===== config.mk =====
export PLATFORM = asap7
export DESIGN_NAME = ttrng_reader_flat
export DESIGN_NICKNAME = d
export VERILOG_FILES = /design/src/rtl/ttrng_pkg.sv /design/src/rtl/ttrng_reader_if.sv /design/src/rtl/ttrng_byte_fifo.sv /design/src/rtl/ttrng_reader.sv /design/src/flat_wrapper.sv
export SDC_FILE = /design/constraint.sdc
export NUM_CORES = 1
export LEC_CHECK = 0
export ABC_CLOCK_PERIOD_IN_PS = 560
export BUFFER_PORTS_ARGS = -buffer_cell BUFx2_ASAP7_75t_R
export CAP_MARGIN = 0
export CORE_UTILIZATION = 30
export CORNER = TC
export DETAILED_ROUTE_END_ITERATION = 10
export HOLD_SLACK_MARGIN = 10.0
export PLACE_DENSITY = 0.44
export SYNTH_ARGS = -nofsm -noshare
export SYNTH_HDL_FRONTEND = slang
export SYNTH_HIERARCHICAL = 1
export SYNTH_MINIMUM_KEEP_SIZE = 0
export SYNTH_SLANG_ARGS = --single-unit

===== constraint.sdc =====
# times in ps, capacitances in fF
create_clock -name clk -period 560 [get_ports clk]
set_input_delay 168 -clock clk [delete_from_list [all_inputs] [get_ports clk]]
set_output_delay 168 -clock clk [all_outputs]
set_load 0.5 [all_outputs]

===== src/rtl/ttrng_pkg.sv =====
// Shared constants, types and helpers for the SR-latch entropy reader.
package ttrng_pkg;

  localparam int unsigned BYTE_W         = 8;
  localparam int unsigned DEF_SAMPLE_DIV = 16;
  localparam int unsigned DEF_FIFO_DEPTH = 4;
  localparam int unsigned DEF_REP_LIMIT  = 32;

  // Von Neumann pair phase: waiting for the first or the second bit of a pair.
  typedef enum logic {
    PhFirst,
    PhSecond
  } pair_phase_e;

  // Width of a counter that can hold 0..depth inclusive.
  function automatic int unsigned fill_w(input int unsigned depth);
    return $clog2(depth) + 1;
  endfunction

endpackage


===== src/rtl/ttrng_reader_if.sv =====
// Byte read-out handshake between the reader and the pin-side consumer.
interface ttrng_reader_if;
  import ttrng_pkg::*;

  logic              rd_valid;
  logic              rd_ready;
  logic [BYTE_W-1:0] rd_data;

  modport master (output rd_valid, output rd_data, input rd_ready);
  modport slave  (input rd_valid, input rd_data, output rd_ready);

endinterface


===== src/rtl/ttrng_byte_fifo.sv =====
// Small synchronous byte FIFO; a push on a full FIFO is accepted when a pop
// frees the head slot in the same cycle.
module ttrng_byte_fifo
  import ttrng_pkg::*;
#(
  parameter int unsigned DEPTH = DEF_FIFO_DEPTH
) (
  input  logic                       clk,
  input  logic                       rst,
  input  logic                       push,
  input  logic [BYTE_W-1:0]          wdata,
  input  logic                       pop,
  output logic [BYTE_W-1:0]          rdata,
  output logic                       full,
  output logic                       empty,
  output logic [fill_w(DEPTH)-1:0]   count
);

  localparam int unsigned AW = $clog2(DEPTH);
  localparam logic [AW:0] FullCnt = (AW + 1)'(DEPTH);

  logic [BYTE_W-1:0] mem_q [DEPTH];
  logic [AW-1:0]     wr_ptr_q, rd_ptr_q;
  logic [AW:0]       count_q;
  logic              do_push, do_pop;

  assign empty   = (count_q == '0);
  assign full    = (count_q == FullCnt);
  assign do_pop  = pop && !empty;
  assign do_push = push && (!full || do_pop);
  assign count   = count_q;
  // Empty FIFO presents zero rather than stale storage.
  assign rdata   = empty ? '0 : mem_q[rd_ptr_q];

  // Pointers and occupancy; pointers wrap naturally since DEPTH is a power of two.
  always_ff @(posedge clk) begin
    if (rst) begin
      wr_ptr_q <= '0;
      rd_ptr_q <= '0;
      count_q  <= '0;
    end else begin
      if (do_push) wr_ptr_q <= wr_ptr_q + 1'b1;
      if (do_pop)  rd_ptr_q <= rd_ptr_q + 1'b1;
      case ({do_push, do_pop})
        2'b10:   count_q <= count_q + 1'b1;
        2'b01:   count_q <= count_q - 1'b1;
        default: ;
      endcase
    end
  end

  // Storage write; contents need no reset because reads are masked when empty.
  always_ff @(posedge clk) begin
    if (do_push) mem_q[wr_ptr_q] <= wdata;
  end

endmodule


===== src/rtl/ttrng_reader.sv =====
// Entropy reader: synchronise raw latch bit, sample at a divided rate,
// von Neumann debias, repetition-count health test, pack bytes into a FIFO.
module ttrng_reader
  import ttrng_pkg::*;
#(
  parameter int unsigned SAMPLE_DIV = DEF_SAMPLE_DIV,
  parameter int unsigned FIFO_DEPTH = DEF_FIFO_DEPTH,
  parameter int unsigned REP_LIMIT  = DEF_REP_LIMIT
) (
  input  logic                            clk,
  input  logic                            rst,
  input  logic                            raw_bit,
  input  logic                            enable,
  ttrng_reader_if.master                  rd,
  output logic [fill_w(FIFO_DEPTH)-1:0]   fill_level,
  output logic                            overflow,
  output logic                            health_fail
);

  localparam logic [15:0] DivLast = 16'(SAMPLE_DIV - 1);
  localparam logic [7:0]  RepLast = 8'(REP_LIMIT);

  logic [1:0]        sync_q;
  logic [15:0]       div_q, div_d;
  pair_phase_e       ph_q, ph_d;
  logic              first_q, first_d;
  logic              prev_q, prev_d;
  logic [7:0]        run_q, run_d;
  logic [BYTE_W-1:0] shift_q, shift_d;
  logic [2:0]        bit_cnt_q, bit_cnt_d;
  logic              health_q, health_d;
  logic              overflow_q;

  logic              sample, strobe, emit, emit_bit, push, pop;
  logic [BYTE_W-1:0] push_byte;
  logic              fifo_full, fifo_empty;

  assign sample = sync_q[1];
  assign strobe = enable && (div_q == DivLast);
  assign pop    = rd.rd_valid && rd.rd_ready;

  // Two-flop synchroniser for the asynchronous latch output.
  always_ff @(posedge clk) begin
    if (rst) sync_q <= '0;
    else     sync_q <= {sync_q[0], raw_bit};
  end

  // Sample-rate divider; held at zero while disabled.
  always_comb begin
    div_d = div_q + 16'd1;
    if (!enable || strobe) div_d = '0;
  end

  // Corrector phase, health run counter and packer next state.
  always_comb begin
    ph_d      = ph_q;
    first_d   = first_q;
    prev_d    = prev_q;
    run_d     = run_q;
    shift_d   = shift_q;
    bit_cnt_d = bit_cnt_q;
    health_d  = health_q;
    emit      = 1'b0;
    emit_bit  = 1'b0;
    push      = 1'b0;
    push_byte = shift_q;

    if (!enable) begin
      ph_d      = PhFirst;
      shift_d   = '0;
      bit_cnt_d = '0;
      run_d     = '0;
    end else if (strobe) begin
      prev_d = sample;
      // A zero run count means no previous sample since reset/disable.
      if (run_q == '0 || sample != prev_q) run_d = 8'd1;
      else if (run_q != RepLast)           run_d = run_q + 8'd1;
      if (run_d == RepLast) health_d = 1'b1;

      if (!health_d) begin
        unique case (ph_q)
          PhFirst: begin
            first_d = sample;
            ph_d    = PhSecond;
          end
          PhSecond: begin
            ph_d = PhFirst;
            if (first_q != sample) begin
              emit     = 1'b1;
              emit_bit = first_q;
            end
          end
          default: ph_d = PhFirst;
        endcase

        if (emit) begin
          // New bits enter at the MSB so the first bit ends up in bit 0.
          shift_d = {emit_bit, shift_q[BYTE_W-1:1]};
          if (bit_cnt_q == 3'd7) begin
            push      = 1'b1;
            push_byte = shift_d;
            shift_d   = '0;
            bit_cnt_d = '0;
          end else begin
            bit_cnt_d = bit_cnt_q + 3'd1;
          end
        end
      end
    end

    // A tripped health test freezes the packer until reset.
    if (health_d) begin
      ph_d      = PhFirst;
      shift_d   = '0;
      bit_cnt_d = '0;
    end
  end

  // State register for divider, corrector, packer, health and overflow flags.
  always_ff @(posedge clk) begin
    if (rst) begin
      div_q      <= '0;
      ph_q       <= PhFirst;
      first_q    <= 1'b0;
      prev_q     <= 1'b0;
      run_q      <= '0;
      shift_q    <= '0;
      bit_cnt_q  <= '0;
      health_q   <= 1'b0;
      overflow_q <= 1'b0;
    end else begin
      div_q      <= div_d;
      ph_q       <= ph_d;
      first_q    <= first_d;
      prev_q     <= prev_d;
      run_q      <= run_d;
      shift_q    <= shift_d;
      bit_cnt_q  <= bit_cnt_d;
      health_q   <= health_d;
      if (push && fifo_full && !pop) overflow_q <= 1'b1;
    end
  end

  ttrng_byte_fifo #(
    .DEPTH (FIFO_DEPTH)
  ) u_fifo (
    .clk   (clk),
    .rst   (rst),
    .push  (push),
    .wdata (push_byte),
    .pop   (pop),
    .rdata (rd.rd_data),
    .full  (fifo_full),
    .empty (fifo_empty),
    .count (fill_level)
  );

  assign rd.rd_valid = !fifo_empty;
  assign overflow    = overflow_q;
  assign health_fail = health_q;

endmodule

===== src/flat_wrapper.sv =====
// flat-port wrapper written by rule: the top's interface ports become plain ports
module ttrng_reader_flat import ttrng_pkg::*;
#(
  parameter int unsigned SAMPLE_DIV = DEF_SAMPLE_DIV,
  parameter int unsigned FIFO_DEPTH = DEF_FIFO_DEPTH,
  parameter int unsigned REP_LIMIT  = DEF_REP_LIMIT
)
  (clk, rst, raw_bit, enable, fill_level, overflow, health_fail, rd_rd_valid, rd_rd_data, rd_rd_ready);
  ttrng_reader_if rd_i ();
  input  logic clk;
  input  logic rst;
  input  logic raw_bit;
  input  logic enable;
  output logic [fill_w(FIFO_DEPTH)-1:0] fill_level;
  output logic overflow;
  output logic health_fail;
  output wire logic [$bits(rd_i.rd_valid)-1:0] rd_rd_valid;
  output wire logic [$bits(rd_i.rd_data)-1:0] rd_rd_data;
  input wire logic [$bits(rd_i.rd_ready)-1:0] rd_rd_ready;
  assign rd_rd_valid = rd_i.rd_valid;
  assign rd_rd_data = rd_i.rd_data;
  assign rd_i.rd_ready = rd_rd_ready;
  ttrng_reader #(.SAMPLE_DIV(SAMPLE_DIV), .FIFO_DEPTH(FIFO_DEPTH), .REP_LIMIT(REP_LIMIT)) u_core (.clk(clk), .rst(rst), .raw_bit(raw_bit), .enable(enable), .rd(rd_i), .fill_level(fill_level), .overflow(overflow), .health_fail(health_fail));
endmodule

==> results.yml, run 1 <==
status:
  status: "complete, no violations"
synthesis:
  syn_inst: 498
  syn_nets: 503
  synth_warnings: 34
  yosysTopAreaCell: "DFFHQNx1"
  synthTopCellsByArea: "DFFHQNx1 (38%), NAND2x1 (10%), OA21x2 (8.4%), OA211x2 (5.5%), AND3x1 (5.0%)"
  syn_area_sq_um: 63.2
  synth_top_area_share_pct: 38.3
  ys_seq_area_share_pct: 38.3
  synth-seq-cells: 83
  yosys.cell_types.count: 36
  syn_avg_cell_area_sq_um: 0.127
global_routing:
  grt_overflow: 0
  grt_pass1_vias: 3905
  groute.usage.overall_pct: 5.26
  grt_first_pass_wirelength_um: 1840
  grt_max_degree: 33
drt:
  drc: 0
  highest_layer: "M5"
  post_drt_wl_per_cell_um: 1.81
  num_vias: 4058
  drt_iter0_markers: 70
  wl_m3_um: 532
  wl_um: 1120
  ant_nets: 0
  vias_per_cell: 6.57
  wl_m2_um: 517
  drt_pass1_iterations: 3
  dr_wl_m4_um: 52
cts:
  root_buffer: "BUFx4"
  numCtsBuffers: 9
  cts_resized: 0
  path_clk_slew_ps: 28
  postCtsHoldBufs: 0
  clock_latency_ps: 66
  clockBufferDepth: 2
  cts_setup_buffers: 0
  cts_tree: "built"
  clock_sinks: 83
  cts_max_level: 3
cells_and_area:
  layout-drive-gt1-share_pct: 32.6
  final_nets: 513
  final_cell_area_sq_um: 68.6
  instances_no_fill: 618
  antenna_cells: 0
  synthToLayoutAreaGrowth_pct: 8.44
critical_path:
  end_kind: "flip-flop"
  cp.arrival_ps: 562
  path_delay_family: "simple AND/OR/NAND/NOR gates"
  critPathLaunchType: "flip-flop"
  cp.depth: 9
  r2r_cells: 9
  critical_path_class: "reg -> reg"
  cp_slowest_cell: "DFFHQNx1"
  cp_cell_sequence: "OR5x1 > OA21x2 > OAI21x1 > AO211x2 > AND5x1 > INVx1 > AOI211x1 > NAND2x1 > AO21x1"
  cp.required_ps: 621
  cp_max_fo: 11
  worst-path-buf-inv: 1
  cpPeakStageDelay_ps: 81
sta:
  finalSetupViolations: 0
  slew_violations: 0
  timing.fmax_mhz: 1990
  hold_violations: 0
  slew_headroom_pct: 52.0
  period_minus_slack_ps: 501
  holdWs_ps: 48.8
  worstMarginPinSlew_ps: 153
  fin_crit_sh_pct: 89.5
  rsz0062_at_grt: "false"
  fin_tns_setup_ps: 0
  fin_skew_ps: 5.13
floorplan:
  io_pins: 19
  dieArea_sq_um: 273
  dieHeight_um: 16.5
  core_area_sq_um: 207
  dieWidth_um: 16.5
  start_util_pct: 30.5
  rows: 53
pwr:
  peakVddDrop_mv: 1.20
  power_density_nw_per_um2: 4840
  leakage_uw: 0.0698
placed_design:
  io_buffers: 18
  place.gp.congestion: 0.526
  placed_cell_area_sq_um: 66.1
  dp_hpwl_um: 818
  placedCellCount: 603
min_path:
  hold_path.class: "reg -> reg"
  hold_depth: 1
run:
  cap_viol_max_count: 0
sequential cells by signal, summed over array words and instances (netlist names), 2 cells and up, named ones only:
register and flops:
u_core/div_q 16, u_core/sync_q 2, u_core/bit_cnt_q 3, u_core/run_q 8, u_core/shift_q 8, u_core/u_fifo/count 3, u_core/u_fifo/wr_ptr_q 2, u_core/u_fifo/rd_ptr_q 2
u_core/u_fifo/mem_q 32
kinds of logic (layout without fill, tap and decap cells):
family,Yosys count,after routing,share of synthesized area (%)
xor+xnor,8,8,2.03
compound gates,128,128,23.2
simple gates,199,199,29.5
buf+inv,80,94,6.98
flops,83,83,38.3
metrics by stage:
stage | setup slack [ps] | power, uW | util (%)
after global routing | 35.4 | 341 | 33.1
after detailed placement | 46.5 | 187 | 31.9
after global placement | 52.3 | 187 | 31.9
after CTS | 57.4 | 335 | 33.1
after floorplan | 97.0 | 186 | -
final | 58.7 | 332 | 33.1
cell usage in the layout (no fill, tap or decap), drive strengths merged, types with 9 or more instances in the layout:
master	n
DFFHQN	83
NAND2	75
INV	58
OA21	52
AND3	37
BUF	36
OA211	30
AO21	20
AND2	16
OR3	15
OR2	14
AND4	10
NOR2	9
power by group:
group | internal [uW] | leakage (uW) | switching [uW]
Sequential | 174 | 0.0180 | 0.573
Combinational | 1.78 | 0.0483 | 2.97
Clock | 89.9 | 0.00356 | 62.4
Total | 266 | 0.0698 | 66.0
metal layers:
layer / global-route usage (%) / up-vias
M1: - / 1731
M2: 12.3 / 2204
M3: 10.3 / 103
M4: 1.76 / 20
M5: 1.28 / 0
M6: 0 / 0
M7: 0 / -
cells in the mapped netlist:
cell,count
BUFx6f,1
NAND2x1,74
OA211x2,30
AND5x1,3
XOR2x2,6
AO211x2,3
AOI21x1,5
INVx1,57
NOR2x2,1
INVx3,1
XNOR2x2,2
NAND2x2,1
BUFx3,9
BUFx4f,1
NOR2x1,8
AND3x1,36
AND2x4,2
OR4x1,7
AO21x1,20
OR3x1,15
OR5x1,6
AND3x2,1
AO221x1,1
AOI211x1,4
OA33x2,1
AND2x2,14
AND4x1,10
AOI221x1,1
BUFx2,11
OR2x2,14
DFFHQNx1,83
AO31x2,3
OAI21x1,8
OA21x2,52
NOR3x1,4
NAND3x1,3
layout make-up:
class                           count  area, sq um
Sequential cell                    83         24.2
Multi-Input combinational cell    335         34.6
Tap cell                          106         3.09
Clock buffer                       15         2.52
Fill cell                         985          139
Inverter                           58         2.57
Timing Repair Buffer               21         1.57
worst register-to-register path, stage by stage (launching register included):
cell and delay, ps:
DFFHQNx1 81, OR5x1 69, OA21x2 37, OAI21x1 20, AO211x2 32, AND5x1 71, INVx1 38, AOI211x1 63
NAND2x1 53, AO21x1 33
final timing paths:
path | to | slack (ps) | from
min | u_core/sync_q[1] | 49 | u_core/sync_q[0]
max reg2reg | u_core/u_fifo/mem_q[1][7] | 59 | u_core/run_q[1]
min reg2reg | u_core/sync_q[1] | 49 | u_core/sync_q[0]
max | u_core/u_fifo/mem_q[1][7] | 59 | u_core/run_q[1]
Power figures use the tool's default switching activity.
==> run 2: changes to the inputs <==
CORE_MARGIN = 1.2   (was not set)
==> results.yml, run 2 (same netlist as run 1, synthesis figures left out) <==
critical_path:
  critPathLaunchType: "flip-flop"
  cp_max_fo: 16
  cp.arrival_ps: 550
  end_kind: "flip-flop"
  critical_path_class: "reg -> reg"
  cp.required_ps: 615
global_routing:
  grt_pass1_vias: 3810
  grt_max_degree: 33
  grt_overflow: 0
  groute.usage.overall_pct: 4.96
  grt_first_pass_wirelength_um: 1830
cells_and_area:
  largest_reg_flops: 32
  fillCellCount: 993
  antenna_cells: 0
  synthToLayoutAreaGrowth_pct: 7.68
  layout-drive-gt1-share_pct: 32.7
  instances_no_fill: 619
  top_register: "u_core/u_fifo/mem_q"
  seq_area_sq_um: 24.2
  multi_input_area_sq_um: 34.6
  final_cell_mix: "DFFHQNx1 (83), NAND2x1 (74), INVx1 (57)"
  final_nets: 513
  mostFrequentLayoutCell: "DFFHQNx1"
  top_regs: "u_core/u_fifo/mem_q x32, u_core/div_q x16"
  fin_util_pct: 32.9
floorplan:
  dieWidth_um: 16.9
  core_area_sq_um: 207
  io_pins: 19
  dieHeight_um: 16.9
  dieArea_sq_um: 286
  start_util_pct: 30.5
  rows: 53
sta:
  fin_tns_setup_ps: 0
  period_minus_slack_ps: 495
  rsz0062_at_grt: "false"
  slew_headroom_pct: 57.3
  timing.fmax_mhz: 2020
  fin_crit_sh_pct: 88.5
  finalSetupViolations: 0
  holdWs_ps: 45.2
  slew_violations: 0
  fin_skew_ps: 4.31
  hold_violations: 0
  worstMarginPinSlew_ps: 137
cts:
  numCtsBuffers: 9
  path_clk_slew_ps: 28
  clock_latency_ps: 66
  cts_resized: 0
  cts_max_level: 3
  cts_tree: "built"
  clock_sinks: 83
  root_buffer: "BUFx4"
  clockBufferDepth: 2
  cts_setup_buffers: 0
  postCtsHoldBufs: 0
drt:
  ant_nets: 0
  post_drt_wl_per_cell_um: 1.82
  drt_pass1_iterations: 4
  drt_iter0_markers: 94
  num_vias: 4101
  vias_per_cell: 6.63
  wl_um: 1130
  drc: 0
pwr:
  peakVddDrop_mv: 1.08
  leakage_uw: 0.0686
  power_density_nw_per_um2: 4370
placed_design:
  place.gp.congestion: 0.519
  io_buffers: 18
  placedCellCount: 603
  dp_hpwl_um: 828
min_path:
  hold_path.class: "reg -> reg"
status:
  status: "complete, no violations"
run:
  cap_viol_max_count: 0
[run 2: cell count changes in the layout (fill, tap and decap cells not counted)]
cell          previous run  this run
INVx5                    0         2
INVx6                    0         1
BUFx24                   2         0
BUFx4f                   1         0
CKINVDCx5p33             0         1
INVx3                    1         2
BUFx10                   3         2
[run 2: path summary, 6_finish.rpt]
path,startpoint,to,slack [ps],depth (start not counted)
min reg2reg,u_core/sync_q[0],u_core/sync_q[1],45,1
min,u_core/sync_q[0],u_core/sync_q[1],45,1
max reg2reg,u_core/run_q[1],u_core/u_fifo/mem_q[0][7],65,10
max,u_core/run_q[1],u_core/u_fifo/mem_q[0][7],65,10
[run 2: critical path: stages, from the launching register on]
cell,delay [ps]
DFFHQNx1,82
OR5x1,68
OA21x2,36
OAI21x1,19
AO211x2,53
AND5x1,52
BUFx3,31
NAND3x1,13
AO21x1,69
NAND2x1,28
OA21x2,25
[run 2: layout make-up]
class	instances	share of cell area, %
clock buffers	11	1.95
clock inverters	5	1.05
inverters	58	3.77
multi-input cells	335	50.8
flip-flops and latches	83	35.5
well taps	106	4.54
repair buffers	21	2.31
[run 2: power breakdown]
group,internal (uW),total (uW),switching [uW]
clock network,49.5,118,68.6
registers,174,175,0.588
logic,1.78,4.77,2.95
total,225,298,72.1
[run 2: per-layer routing]
| metal | up-vias | GRT usage [%] | wire [um] |
|---|---|---|---|
| M5 | 0 | 1.13 | 18 |
| M7 | - | 0 | 0 |
| M4 | 26 | 1.83 | 50 |
| M2 | 2232 | 11.3 | 505 |
| M3 | 111 | 9.83 | 553 |
| M1 | 1732 | - | - |
| M6 | 0 | 0 | 0 |
[run 2: metrics by stage]
| step | instance area (sq um) | power (uW) | setup WS [ps] |
|---|---|---|---|
| 2_1_floorplan | 63.2 | 186 | 97.0 |
| 3_3_place_gp | 66.1 | 187 | 72.0 |
| 3_5_place_dp | 66.1 | 187 | 63.6 |
| 4_1_cts | 68.1 | 301 | 64.2 |
| 5_1_grt | 68.1 | 307 | 47.2 |
| 6_report | 68.1 | 298 | 64.6 |
==> run 3: changes to the inputs <==
ABC_CLOCK_PERIOD_IN_PS = 425   (was 560)
PLACE_DENSITY = 0.45   (was 0.44)
clock period = 425 ps   (was 560 ps; I/O delays follow)
==> results.yml, run 3 (same netlist as run 1, synthesis figures left out) <==
sta:
  timing.fmax_mhz: 2470
  rsz0062_at_grt: "false"
  worstMarginPinSlew_ps: 116
  slew_violations: 0
  hold_violations: 0
  finalSetupViolations: 0
  slew_headroom_pct: 63.7
  period_minus_slack_ps: 405
  fin_crit_sh_pct: 95.4
  fin_skew_ps: 4.43
placed_design:
  placed_cell_area_sq_um: 67.0
  place.gp.congestion: 0.522
  io_buffers: 18
  dp_hpwl_um: 831
status:
  status: "complete, no violations"
critical_path:
  cp.required_ps: 479
  critPathLaunchType: "flip-flop"
  r2r-start: "u_core/run_q[0]"
  rr_endpoint: "u_core/u_fifo/mem_q[0][3]"
  cp.arrival_ps: 459
  rrSetupSlack_ps: 20
  critical_path_class: "reg -> reg"
  r2r_cells: 11
  end_kind: "flip-flop"
  cp_max_fo: 16
cells_and_area:
  seq_area_sq_um: 24.2
  synthToLayoutAreaGrowth_pct: 10.6
  largest_reg_flops: 32
  layout-drive-gt1-share_pct: 35.2
  fillCellCount: 991
  antenna_cells: 0
  multi_input_area_sq_um: 35.2
  final_cell_mix: "DFFHQNx1 (82), NAND2x1 (72), INVx1 (56)"
  mostFrequentLayoutCell: "DFFHQNx1"
  final_nets: 525
  final_cell_area_sq_um: 70.0
  top_register: "u_core/u_fifo/mem_q"
  top_regs: "u_core/u_fifo/mem_q x32, u_core/div_q x16"
cts:
  path_clk_slew_ps: 28
  numCtsBuffers: 9
  cts_tree: "built"
  cts_max_level: 3
  clockBufferDepth: 2
  postCtsHoldBufs: 0
  clock_sinks: 83
  clock_latency_ps: 66
  root_buffer: "BUFx4"
pwr:
  total_power_uw: 424
  peakVddDrop_mv: 2.46
  power_density_nw_per_um2: 6050
  leakage_uw: 0.0724
drt:
  wl_m3_um: 581
  drc: 0
  dr_wl_m4_um: 55
  wl_m2_um: 525
  post_drt_wl_per_cell_um: 1.87
  vias_per_cell: 6.62
  num_vias: 4177
  drt_pass1_iterations: 5
  drt_iter0_markers: 99
  ant_nets: 0
  wl_um: 1180
min_path:
  hp-start: "u_core/sync_q[0]"
  hold_depth: 1
  hold_path.class: "reg -> reg"
  hold_path_end: "u_core/sync_q[1]"
global_routing:
  groute.usage.overall_pct: 5.06
  grt_pass1_vias: 3877
  grt_overflow: 0
  grt_max_degree: 33
  grt_first_pass_wirelength_um: 1870
floorplan:
  dieWidth_um: 16.9
  io_pins: 19
  dieHeight_um: 16.9
  core_area_sq_um: 207
  dieArea_sq_um: 286
  rows: 53
  start_util_pct: 30.5
run:
  cap_viol_max_count: 0
-- run 3: layer usage --
metal	up-vias	share of wire (%)	GRT usage, %
M3	106	49	10.3
M6	0	0	0
M5	0	1.6	1.14
M7	-	0	0
M2	2295	44	11.2
M1	1759	-	-
M4	17	4.7	1.95
-- run 3: power by group --
| part | internal (uW) | total (uW) | switching, uW | leakage [uW] |
|---|---|---|---|---|
| sequential | 230 | 230 | 0.767 | 0.0180 |
| clock | 101 | 187 | 86.1 | 0.00319 |
| combinational | 2.52 | 6.58 | 4.01 | 0.0511 |
-- run 3: stage by stage --
stage                     utilization (%)  setup WS, ps  instances  TNS, ps  hold slack, ps
after floorplan                         -         -10.6        498     -136            48.6
after global placement               32.3         -13.3        610     -115            49.2
after CTS                            33.5          8.34        627        0            45.3
after global routing                 33.8          6.89        631        0            46.0
final                                33.8          19.6        631        0            44.6
after detailed placement             32.3         -22.7        610     -197            49.2
-- run 3: worst max-delay path by stage --
stage | startpoint | to | slack [ps] | cells past startpoint
after floorplan | u_core/run_q[0] | u_core/u_fifo/mem_q[0][5] | -11 | 14
after global placement | u_core/run_q[3] | u_core/u_fifo/mem_q[1][6] | -13 | 9
after detailed placement | u_core/run_q[3] | u_core/u_fifo/mem_q[1][2] | -23 | 9
after CTS | flip-flop | rd_rd_data[1] | 8 | 4
after global routing | u_core/run_q[0] | u_core/u_fifo/mem_q[0][3] | 7 | 11
final | u_core/run_q[0] | u_core/u_fifo/mem_q[0][3] | 20 | 11
-- run 3: timing repair --
item                                   4_1_cts  5_1_grt
gates cloned                                 0        1
pin swaps                                    1        1
resized for setup                            0        1
endpoints found under the hold margin        0        0
setup buffers                                1        3
setup endpoints to repair                    9       34
-- run 3: cell type report --
class / instances / share of cell area (%)
tap: 106 / 4.42
inverter: 58 / 3.69
multi-input combinational: 336 / 50.2
clock buffer: 13 / 2.96
timing repair buffer: 32 / 3.71
sequential: 83 / 34.6
clock inverter: 3 / 0.375
-- run 3: worst max-delay path, cell delays in order (launching register included) --
cell	delay, ps
DFFHQNx1	61
BUFx3	28
OR4x1	43
OAI21x1	26
AO221x1	39
AO211x2	30
AND5x2	46
NAND3x1	12
AO21x1	24
BUFx3	33
NAND2x1	20
OA21x2	23
